### src/rtl/tx_arbiter.sv
// tx_arbiter: round-robin sharing of one MII TX MAC nibble port among N packet
// sources. A grant is locked for a whole packet. The MAC ack is routed back only
// to the granted source. If the granted source underruns, the frame is aborted.
module tx_arbiter #(
    parameter int N  = 2,
    parameter int IW = (N > 1) ? $clog2(N) : 1
) (
    input  logic           clk_tx,
    input  logic           rst,
    input  logic [N-1:0]   req_vld,
    input  logic [N-1:0]   req_eof,
    input  logic [4*N-1:0] req_dat,
    output logic [N-1:0]   req_ack,
    output logic           mac_tx_vld,
    output logic           mac_tx_eof,
    output logic [3:0]     mac_tx_dat,
    input  logic           mac_tx_ack,
    output logic           grant_vld,
    output logic [IW-1:0]  grant_idx,
    output logic           pkt_done,
    output logic           underrun
);

    typedef enum logic {IDLE = 1'b0, BUSY = 1'b1} state_t;

    state_t          state_q, state_d;
    logic [IW-1:0]   grant_idx_q, grant_idx_d;
    logic [IW-1:0]   last_q, last_d;
    logic            pkt_done_q, pkt_done_d;
    logic            underrun_q, underrun_d;

    logic            busy;
    logic            sel_vld;
    logic            sel_eof;
    logic [3:0]      sel_dat;
    logic            win_found;
    logic [IW-1:0]   win_idx;
    logic [IW-1:0]   cand;
    logic            done_evt;
    logic            abort_evt;

    assign busy = (state_q == BUSY);

    // Select the request lines of the currently locked source.
    // NOTE: every always_comb output gets a default first so no path leaves it unassigned (no latch).
    always_comb begin
        sel_vld = 1'b0;
        sel_eof = 1'b0;
        sel_dat = 4'h0;
        for (int i = 0; i < N; i++) begin
            if (grant_idx_q == IW'(i)) begin
                sel_vld = req_vld[i];
                sel_eof = req_eof[i];
                sel_dat = req_dat[4*i +: 4];
            end
        end
    end

    // Round-robin search starting just after the last winner.
    always_comb begin
        win_found = 1'b0;
        win_idx   = '0;
        cand      = '0;
        for (int k = 1; k <= N; k++) begin
            cand = IW'((int'(last_q) + k) % N);
            if (!win_found && req_vld[cand]) begin
                win_found = 1'b1;
                win_idx   = cand;
            end
        end
    end

    assign done_evt  = busy & mac_tx_ack & sel_vld & sel_eof;
    assign abort_evt = busy & mac_tx_ack & ~sel_vld;

    // MAC-side outputs and the ack steering back to the granted source only.
    always_comb begin
        req_ack = '0;
        for (int i = 0; i < N; i++) begin
            req_ack[i] = busy & (grant_idx_q == IW'(i)) & mac_tx_ack;
        end
    end

    assign mac_tx_vld = busy & sel_vld;
    assign mac_tx_dat = busy ? sel_dat : 4'h0;
    // Terminate the MAC's data state whenever nobody is validly driving it.
    assign mac_tx_eof = ~busy | rst | ~sel_vld | sel_eof;

    // Next-state logic: arbitrate in IDLE, release on done or abort in BUSY.
    always_comb begin
        state_d     = state_q;
        grant_idx_d = grant_idx_q;
        last_d      = last_q;
        pkt_done_d  = 1'b0;
        underrun_d  = 1'b0;
        case (state_q)
            IDLE: begin
                if (win_found) begin
                    state_d     = BUSY;
                    grant_idx_d = win_idx;
                    last_d      = win_idx;
                end
            end
            BUSY: begin
                if (done_evt) begin
                    state_d    = IDLE;
                    pkt_done_d = 1'b1;
                end else if (abort_evt) begin
                    state_d    = IDLE;
                    underrun_d = 1'b1;
                end
            end
            default: state_d = IDLE;
        endcase
    end

    // State registers with synchronous reset; pointer resets so source 0 wins first.
    // NOTE: sequential state uses non-blocking assignments so all registers update together at the edge.
    always_ff @(posedge clk_tx) begin
        if (rst) begin
            state_q     <= IDLE;
            grant_idx_q <= '0;
            last_q      <= IW'(N - 1);
            pkt_done_q  <= 1'b0;
            underrun_q  <= 1'b0;
        end else begin
            state_q     <= state_d;
            grant_idx_q <= grant_idx_d;
            last_q      <= last_d;
            pkt_done_q  <= pkt_done_d;
            underrun_q  <= underrun_d;
        end
    end

    assign grant_vld = busy;
    assign grant_idx = grant_idx_q;
    assign pkt_done  = pkt_done_q;
    assign underrun  = underrun_q;

endmodule

### config.mk
export PLATFORM = ihp-sg13g2
export DESIGN_NAME = tx_arbiter
export DESIGN_NICKNAME = d
export VERILOG_FILES = /design/src/rtl/tx_arbiter.sv
export SDC_FILE = /design/constraint.sdc
export NUM_CORES = 1
export LEC_CHECK = 0
export ABC_CLOCK_PERIOD_IN_PS = 1300
export BUFFER_PORTS_ARGS = -buffer_cell sg13g2_buf_2
export CAP_MARGIN = 20
export CORE_AREA = 18 18 81 84
export CTS_CLUSTER_SIZE = 6
export DETAILED_ROUTE_END_ITERATION = 6
export DIE_AREA = 0 0 99 102
export PLACE_DENSITY_LB_ADDON = 0.05
export SLEW_MARGIN = 20
export SYNTH_ARGS = -nofsm -noshare
export SYNTH_HDL_FRONTEND = slang
export SYNTH_SLANG_ARGS = --single-unit
### constraint.sdc
create_clock -name clk_tx -period 1.3 [get_ports clk_tx]
set_input_delay 0.26 -clock clk_tx [delete_from_list [all_inputs] [get_ports clk_tx]]
set_output_delay 0.26 -clock clk_tx [all_outputs]
set_load 0.1 [all_outputs]
; ---- Word-level counts from Yosys, hierarchy flattened
; Cells that the tools add are included.
[word_totals]
word_cells = 47
reg_bits = 5
out_inout_bits = 12
input_bits = 15
[classes]
add_sub_neg = 2
mux = 18
reduce_logical = 5
bitwise = 15
order_cmp = 2
[ops]
columns = operator, count
row1 = $mux W1, 15
row2 = $and A1 B1 Y1, 9
row3 = $mux W4, 2
row4 = $lt A1 B2 Y1 const B, 2
row5 = $not A1 Y1, 3
row6 = $or A1 B1 Y1, 3
row7 = $reduce_or A3 Y1, 1
row8 = $add A1 B1 Y1 const B, 2
row9 = $pmux W1 S2, 1
row10 = $reduce_and A2 Y1, 1
row11 = $reduce_or A2 Y1, 1
row12 = $logic_and A1 B1 Y1, 1
row13 = $logic_not A1 Y1, 1

; ---- Longest topological paths before layout
; Gate-level depths: netlist of run 1.
[depth]
word_depth = 9
depth_mapped = 4
depth_no_buf = 3

; ---- Worst setup path before layout of run 1
; Ideal clock, no wire load.
[synth_path]
path_type = register to output
start = reg grant_idx_q (netlist: grant_idx)
end = out mac_tx_eof
path_buffers = 1
stages_incl_launch_ff = 5
required_time_ns = 1.040
slack_ns = -0.761
arrival_ns = 1.801
cell_sequence = dfrbpq_1 > buf_16 > mux2_2 > and2_1 > nand2_1
[synth_between]
elab_chain_len = 4
elab_cells_between_ends = 5
cone_classes = mux: 2 / bitwise: 3
[synth_rtl]
columns = element, line_no
row1 = start: declaration, 27  ; logic [IW-1:0] grant_idx_q, grant_idx_d;
row2 = start signal: assignment, 128  ; grant_idx_q <= grant_idx_d;
row3 = $mux W1, 51  ; if (grant_idx_q == IW'(i)) begin
row4 = $not A1 Y1, 87  ; assign mac_tx_eof = ~busy | rst | ~sel_vld | sel_eof;
row5 = $or A1 B1 Y1, 87
row6 = $or A1 B1 Y1 (*), 87
row7 = end: declaration, 15  ; output logic mac_tx_eof,
; Every way passes the cells marked *; elsewhere a longest branch is shown, timed or not.

; ---- Worst setup path in the final report of run 1
; Ends and elaborated chain as after synthesis.

==> impl_metrics.csv, run 1 <==
group,metric,value,unit
power,seqPwrFrac,0.475,
global_routing,gr-total-overflow,0,
sta,final.min_clock_period,1.22,ns
critical_path,worstSetupStartpointType,"register",
global_routing,grt_pass1_wl,2890,um
critical_path,worstPathArrival,0.96,ns
placement,numPortBuffers,26,
synth,syn_inst,38,
detailed_routing,wl_metal4,0,um
global_routing,grt_usage,0.0281,
power,p_per_area,495,nW/um^2
critical_path,crit_end,"mac_tx_eof",
global_routing,grt_pass1_vias,434,
clocking,clk_path_buf_depth,2,
power,p_sw_frac,0.322,
critical_path,rr_worst_depth,4,
clocking,cts_root_buf,"buf_2",
detailed_routing,vias,344,
clocking,cts_tree,"built",
floorplan,die_h,102,um
synth,ys_seq_area_frac,0.381,
sta,post-route-worst-setup-slack,0.0771,ns
power,finalPower,0.468,mW
critical_path,rr_endpoint,"last_q",
power,p_switching,0.151,mW
critical_path,cp_max_fo,8,
floorplan,nWellTaps,0,
critical_path,reg2reg_from,"grant_vld",
power,combPwrFrac,0.334,
clocking,clk_pin_slew,0.04,ns
power,pwr-share-clk,0.191,
floorplan,rows,17,
sta,setup_viol,0,
global_routing,antenna_found_initial,0,
synth,yosys_warnings,1,
detailed_routing,drc,0,
detailed_routing,via_per_inst,4.65,
detailed_routing,drt_wl_total,1820,um
floorplan,die_width,99,um
placement,pre_cts_ws,0.193,ns
final_layout,diodes,0,
sta,tightest_slew,0.220,ns
detailed_routing,dr.first_iter.drc_count,19,
placement,place_hpwl,1530,um
sta,maxSlewViolCount,0,
sta,fin_crit_sh,0.941,
detailed_routing,metal2Wirelength,702,um
synth,syn-mean-instance-area,16.9,um^2
final_layout,fin_nets,90,
outcome,outcome,"completed",
final_layout,drive_gt1_frac,0.541,
synth,synthesis.area,642,um^2
final_layout,fillers,305,
clocking,clkSinkCount,5,
detailed_routing,routed-wl-metal3,1120,um
sta,hold_viol,0,
power,peakVddDrop,0.00162,V
power,leakagePower,193,nW
sta,fmax,818,MHz
run,drv_cap,0,
clocking,cts.htree.levels,1,
final_layout,utilization,0.236,
floorplan,ios,27,
detailed_routing,ant_nets,0,
critical_path,crit_required,1.04,ns
critical_path,critPathKind,"register to primary output",
floorplan,die_area,10100,um^2
final_layout,syn2layout_area_growth,47.2,%
critical_path,r2r_slack,0.51,ns
detailed_routing,drtPass1Iterations,2,
floorplan,initial_core_util,0.160,
critical_path,crit_start,"grant_idx",
detailed_routing,wl_per_cell,24.6,um
synth,yosysUniqueCellTypes,15,
sta,max_slew_margin,0.912,
sta,rsz0062_at_grt,"no",
clocking,insertion_delay,0.14,ns
synth,synth-seq-cells,5,
placement,routabilityCongestion,0.560,
clocking,cts_buffers,3,
floorplan,core-area,4010,um^2
sta,whs,0.287,ns
sta,finalClockSkew,0.000629,ns
power,p_int,0.317,mW
hold_path,hold_depth,2,
sta,drv_fanout,0,
hold_path,hp-class,"primary input to register",
global_routing,grt_max_degree,9,
critical_path,endpoint_kind,"primary output",
cells in the final DEF, fill, tap and decap left out, drive strengths merged:
cell | netlist | final
buf | 1 | 32
mux2 | 7 | 7
and2 | 6 | 6
tiehi | 1 | 5
dfrbpq | 5 | 5
nand2 | 4 | 4
nor3 | 3 | 3
nor2 | 3 | 3
inv | 1 | 2
nand2b | 2 | 2
or2 | 2 | 2
nor2b | 1 | 1
a21oi | 1 | 1
a22oi | 1 | 1
power by group through the flow:
stage | combinational, mW | clock, mW | sequential, mW
6_report | 0.156 | 0.0894 | 0.222
5_1_grt | 0.167 | 0.103 | 0.223
4_1_cts | 0.155 | 0.0924 | 0.223
3_5_place_dp | 0.154 | 0 | 0.225
3_3_place_gp | 0.156 | 0 | 0.225
2_1_floorplan | 0.101 | 0 | 0.245
worst max-delay path: stages, from the launching register on:
cell	delay (ns)
dfrbpq_2	0.25
mux2_2	0.22
and2_2	0.11
nand2_2	0.03
buf_2	0.21
worst min-delay path by stage:
stage | slack (ns) | from | to
4_1_cts | 0.29 | rst | grant_idx
3_3_place_gp | 0.39 | last_q | grant_idx
2_1_floorplan | 0.32 | rst | grant_idx
6_report | 0.29 | rst | grant_idx
5_1_grt | 0.30 | rst | grant_idx
3_5_place_dp | 0.38 | last_q | grant_idx
flip-flops by register name, indices dropped and copies added, names as in the netlist:
| name | cells |
|---|---|
| last_q | 1 |
| pkt_done | 1 |
| underrun | 1 |
| grant_idx | 1 |
| grant_vld | 1 |
Yosys cell counts:
master | n | area, um^2
mux2_1 | 2 | 36.3
buf_16 | 1 | 45.4
or2_1 | 2 | 18.1
nor3_1 | 3 | 27.2
mux2_2 | 5 | 99.8
nand2_1 | 4 | 29.0
nor2b_1 | 1 | 9.07
and2_1 | 6 | 54.4
a21oi_2 | 1 | 14.5
inv_1 | 1 | 5.44
tiehi | 1 | 7.26
nand2b_1 | 2 | 18.1
nor2_1 | 3 | 21.8
dfrbpq_1 | 5 | 245
a22oi_1 | 1 | 10.8
metal layers:
layer | track usage | vias to the layer above | part of all wire
Metal5 | 0 | - | 0
Metal1 | - | 197 | -
Metal2 | 0.0508 | 147 | 0.39
Metal3 | 0.0598 | 0 | 0.61
Metal4 | 0 | 0 | 0
what timing repair did:
item	in CTS	in global routing
hold buffers	0	0
setup buffers	0	0
gates resized for setup	0	3
setup endpoints to repair	0	3
stage by stage:
stage	setup TNS [ns]	std cells	instance area, um^2
after floorplan	-0.150	42	684
after global placement	0	70	896
after detailed placement	0	70	896
after CTS	0	74	929
after global routing	0	74	945
final	0	74	945
cells by family (layout without fill, tap and decap cells):
kind of cell	count (synthesis)	after routing	share of synthesized area
simple gates	21	21	0.277
mux	7	7	0.212
compound gates	2	2	0.0395
other cells	1	5	0.0113
flops	5	5	0.381
buf+inv	2	34	0.0791
cell type report:
class	instances	area [um^2]	area share
clock buffer	3	27.2	0.0288
clock inverter	1	5.44	0.00576
inverter	1	5.44	0.00576
multi-input combinational	30	348	0.369
sequential	5	249	0.263
tie	5	36.3	0.0384
timing repair buffer	29	274	0.290
No activity file was read; power rests on OpenSTA's default activity.
==> inputs of run 2 (changes only) <==
Settings changed: ABC_AREA set to 1, CAP_MARGIN 20 to 15.
==> run 2 against run 1 <==
  * Synthesized cell count is 26% higher
  * First-iteration DRC count is 37% lower
  * Fmax is 1.3% higher
  * Die area stayed put
  * Synthesized area is 3.7% lower
  * Clock skew is 0.0013 ns higher
  * Count of clock-buffer cells in the layout stayed put
  * Cell count is 14% higher
==> impl_metrics.csv, run 2 <==
group,metric,value,unit
outcome,outcome,"completed",
sta,tightest_slew,0.219,ns
floorplan,die_width,99,um
synth,synth-seq-cells,5,
synth,syn_inst,48,
synth,yosysUniqueCellTypes,14,
clocking,clk_pin_slew,0.04,ns
global_routing,grt_pass1_vias,422,
clocking,cts_buffers,3,
floorplan,die_area,10100,um^2
global_routing,grt_max_degree,8,
placement,place_hpwl,1500,um
detailed_routing,drt_wl_total,1740,um
sta,max_slew_margin,0.912,
clocking,clk_path_buf_depth,2,
critical_path,cp_max_fo,7,
detailed_routing,drc,0,
synth,synth_top_area_frac,0.396,
placement,routabilityCongestion,0.492,
critical_path,endpoint_kind,"primary output",
power,peakVddDrop,0.00121,V
floorplan,nWellTaps,0,
critical_path,rr_worst_depth,6,
synth,synth_area_leaders,"dfrbpq_1, nand2_2, nand3_1",
hold_path,hold_depth,2,
power,leakagePower,192,nW
critical_path,worstPathArrival,0.95,ns
clocking,postCtsHoldBufs,0,
critical_path,reg2reg_from,"grant_idx",
synth,yosys_warnings,1,
critical_path,crit_start,"grant_idx",
synth,synthesis.area,619,um^2
final_layout,utilization,0.234,
floorplan,die_h,102,um
clocking,post-cts-setup-buffers,0,
clocking,cts_tree,"built",
critical_path,crit_end,"mac_tx_eof",
floorplan,initial_core_util,0.154,
synth,syn-mean-instance-area,12.9,um^2
final_layout,mostFrequentLayoutCell,"buf_2",
synth,yosysTopAreaCell,"dfrbpq_1",
sta,fmax,829,MHz
critical_path,crit_required,1.04,ns
final_layout,drive_gt1_frac,0.512,
clocking,clkSinkCount,5,
critical_path,rr_endpoint,"grant_vld",
sta,drv_fanout,0,
synth,yosysMostFrequentCell,"nand3_1",
detailed_routing,via_per_inst,4.45,
final_layout,fin_nets,100,
placement,post-place-cells,80,
sta,maxSlewViolCount,0,
synth,ys_seq_area_frac,0.396,
floorplan,ios,27,
final_layout,syn2layout_area_growth,51.6,%
final_layout,diodes,0,
power,p_per_area,503,nW/um^2
critical_path,r2r_slack,0.46,ns
sta,hold_viol,0,
synth,synth_commonest_cells,"nand3_1, nand2_2, inv_1",
placement,numPortBuffers,26,
sta,setup_viol,0,
clocking,insertion_delay,0.14,ns
clocking,cts_root_buf,"buf_2",
final_layout,layout_common_cells,"buf_2, nand3_1, inv_1, nand2_2",
clocking,cts.repair.resized,0,
global_routing,grt_usage,0.0259,
global_routing,gr-total-overflow,0,
critical_path,critPathKind,"register to primary output",
floorplan,core-area,4010,um^2
sta,rsz0062_at_grt,"no",
final_layout,stdcell_count,84,
run,drv_cap,0,
sta,finalClockSkew,0.00193,ns
detailed_routing,dr.first_iter.drc_count,12,
hold_path,hp-class,"primary input to register",
detailed_routing,ant_nets,0,
critical_path,worstSetupStartpointType,"register",
sta,final.min_clock_period,1.21,ns
clocking,cts.htree.levels,1,
global_routing,antenna_found_initial,0,
detailed_routing,drtPass1Iterations,2,
sta,fin_crit_sh,0.928,
detailed_routing,vias,374,
detailed_routing,wl_per_cell,20.7,um
synth,ys.flop_type,"dfrbpq_1",
floorplan,rows,17,
global_routing,grt_pass1_wl,2650,um
-- run 2: worst min-delay path by stage --
stage                start         to  slack (ns)
floorplan           last_q     last_q        0.29
global route           rst  grant_idx        0.26
finish                 rst  grant_idx        0.26
CTS                    rst  grant_idx        0.25
detailed placement  last_q     last_q        0.31
global placement    last_q     last_q        0.31
-- run 2: per-layer routing --
metal | track usage | vias to the layer above | wire [um]
Metal1 | - | 223 | -
Metal3 | 0.0375 | 0 | 682
Metal2 | 0.0691 | 151 | 1050
Metal4 | 0 | 0 | 0
Metal5 | 0 | - | 0
-- run 2: power by group --
group | total (mW) | internal, mW | switching, mW
clock network | 0.0879 | 0.0476 | 0.0402
registers | 0.227 | 0.219 | 0.00813
logic | 0.157 | 0.0381 | 0.119
total | 0.472 | 0.305 | 0.167
-- run 2: cells by family after synthesis --
family / after synthesis / synth area share
simple gates: 26 / 0.384
buf+inv: 9 / 0.106
compound gates: 7 / 0.103
flops: 5 / 0.396
other cells: 1 / 0.0117
-- run 2: final cells by class --
type | count | area [um^2]
Clock buffer | 3 | 27.2
Clock inverter | 1 | 5.44
Fill cell | 305 | 3070
Inverter | 9 | 65.3
Multi-Input combinational cell | 33 | 305
Sequential cell | 5 | 249
Tie cell | 5 | 36.3
Timing Repair Buffer | 28 | 250
-- run 2: stage by stage --
| step | power (mW) | hold slack (ns) | setup WS (ns) | cell area (um^2) | setup TNS [ns] |
|---|---|---|---|---|---|
| after floorplan | 0.343 | 0.286 | -0.872 | 655 | -1.92 |
| after global placement | 0.390 | 0.310 | 0.214 | 905 | 0 |
| after detailed placement | 0.389 | 0.314 | 0.198 | 905 | 0 |
| after CTS | 0.478 | 0.254 | 0.0622 | 938 | 0 |
| after global routing | 0.494 | 0.256 | 0.00658 | 938 | 0 |
| final | 0.472 | 0.257 | 0.0932 | 938 | 0 |
-- run 2: worst max-delay path, stage by stage, from the launching register on --
cell and delay, ns:
dfrbpq_2 0.24, buf_1 0.17, nand2_1 0.11, nand4_1 0.07
buf_2 0.22
==> inputs of run 3 (changes only) <==
Settings changed: ABC_CLOCK_PERIOD_IN_PS 1300 to 1400.
Clock period 1.3 ns to 1.4 ns, I/O delays scaled along.
==> run 3 against run 2 <==
  * Global-route usage hardly changed
  * Non-clock buffer count stayed put
  * Clock skew is 0.0010 ns higher
  * Flip-flop and latch count stayed put
  * Largest cell class unchanged
  * Highest routed layer is now Metal4
  * Clock power is 7.6% lower
==> impl_metrics.csv, run 3 (synthesis results as in run 2) <==
group,metric,value,unit
placement,pre_cts_ws,0.257,ns
clocking,post-cts-setup-buffers,0,
detailed_routing,drc,0,
detailed_routing,dr.first_iter.drc_count,11,
sta,max_slew_margin,0.913,
clocking,cts.repair.resized,0,
critical_path,crit_buf_inv,2,
final_layout,utilization,0.233,
floorplan,nWellTaps,0,
power,p_per_area,469,nW/um^2
floorplan,ios,27,
critical_path,crit_path_cell_trace,"buf_1, nand2_1, nand4_1, buf_2",
critical_path,critPathKind,"register to primary output",
sta,fmax,800,MHz
global_routing,antenna_found_initial,0,
critical_path,crit_family,"buffers and inverters",
detailed_routing,drt_wl_total,1790,um
clocking,postCtsHoldBufs,0,
outcome,outcome,"completed",
clocking,cts.htree.levels,1,
global_routing,gr-total-overflow,0,
critical_path,cp_max_fo,7,
clocking,cts_root_buf,"buf_2",
placement,routabilityCongestion,0.489,
power,leakagePower,192,nW
detailed_routing,vias,365,
sta,maxSlewViolCount,0,
final_layout,syn2layout_area_growth,51.0,%
detailed_routing,wl_per_cell,21.3,um
clocking,insertion_delay,0.14,ns
hold_path,hold_depth,2,
critical_path,cp.depth,4,
power,peakVddDrop,0.00190,V
sta,rsz0062_at_grt,"no",
critical_path,crit_required,1.12,ns
detailed_routing,drtPass1Iterations,2,
critical_path,worstPathArrival,0.97,ns
sta,drv_fanout,0,
clocking,clkSinkCount,5,
detailed_routing,ant_nets,0,
sta,finalSetupTns,0,ns
final_layout,layout_common_cells,"buf_2, nand3_1, inv_1, nand2_2",
run,drv_cap,0,
placement,dpl_cell_area,902,um^2
global_routing,grt_max_degree,9,
global_routing,grt_pass1_vias,412,
clocking,cts_buffers,3,
final_layout,diodes,0,
floorplan,die_width,99,um
clocking,cts_tree,"built",
final_layout,fin_area,934,um^2
critical_path,endpoint_kind,"primary output",
placement,numPortBuffers,26,
clocking,clk_path_buf_depth,2,
floorplan,rows,17,
floorplan,die_h,102,um
sta,fin_crit_sh,0.893,
global_routing,grt_pass1_wl,2670,um
sta,hold_viol,0,
critical_path,worstSetupStartpointType,"register",
sta,final.min_clock_period,1.25,ns
final_layout,mostFrequentLayoutCell,"buf_2",
critical_path,critical_path.max_stage_delay,0.24,ns
detailed_routing,via_per_inst,4.35,
sta,finalClockSkew,0.00293,ns
floorplan,initial_core_util,0.154,
final_layout,drive_gt1_frac,0.500,
placement,place_hpwl,1520,um
sta,post-route-worst-setup-slack,0.150,ns
sta,setup_viol,0,
hold_path,hp-class,"primary input to register",
critical_path,critical-path-slowest-cell,"dfrbpq_2",
global_routing,grt_usage,0.0257,
final_layout,fin_nets,100,
final_layout,fillers,307,
critical_path,rr_worst_depth,5,
floorplan,die_area,10100,um^2
sta,tightest_slew,0.219,ns
clocking,clk_pin_slew,0.04,ns
floorplan,core-area,4010,um^2
## run 3: changes by cell type in the layout (fill, tap and decap cells not counted)
cell | previous run | this run
nor2_1 | 2 | 3
nor2_2 | 2 | 1
## run 3: final cells by class
| cell class | instances | area [um^2] | area share |
|---|---|---|---|
| Clock buffer | 3 | 27.2 | 0.0291 |
| Clock inverter | 1 | 5.44 | 0.00583 |
| Inverter | 9 | 65.3 | 0.0699 |
| Multi-Input combinational cell | 33 | 301 | 0.322 |
| Sequential cell | 5 | 249 | 0.266 |
| Tie cell | 5 | 36.3 | 0.0388 |
| Timing Repair Buffer | 28 | 250 | 0.268 |
## run 3: report_power, final
group / internal [mW] / total [mW] / switching (mW)
Combinational: 0.0353 / 0.145 / 0.110
Clock: 0.0442 / 0.0812 / 0.0369
Sequential: 0.203 / 0.211 / 0.00793
## run 3: final timing paths
kind,start,end,slack (ns)
worst max register to register,grant_idx,pkt_done,0.53
worst min register to register,last_q,last_q,0.31
worst max-delay path,grant_idx,mac_tx_eof,0.15
worst min-delay path,rst,grant_idx,0.28
## run 3: layer usage
metal,GRT usage,vias up,wire [um]
Metal4,0,0,25
Metal5,0,-,0
Metal1,-,225,-
Metal3,0.0409,2,722
Metal2,0.0639,138,1040
## run 3: metrics by stage
| stage | cells | total power, mW | hold slack [ns] |
|---|---|---|---|
| floorplan | 52 | 0.318 | 0.286 |
| global placement | 80 | 0.362 | 0.311 |
| detailed placement | 80 | 0.361 | 0.309 |
| CTS | 84 | 0.444 | 0.278 |
| global route | 84 | 0.460 | 0.278 |
| finish | 84 | 0.438 | 0.283 |
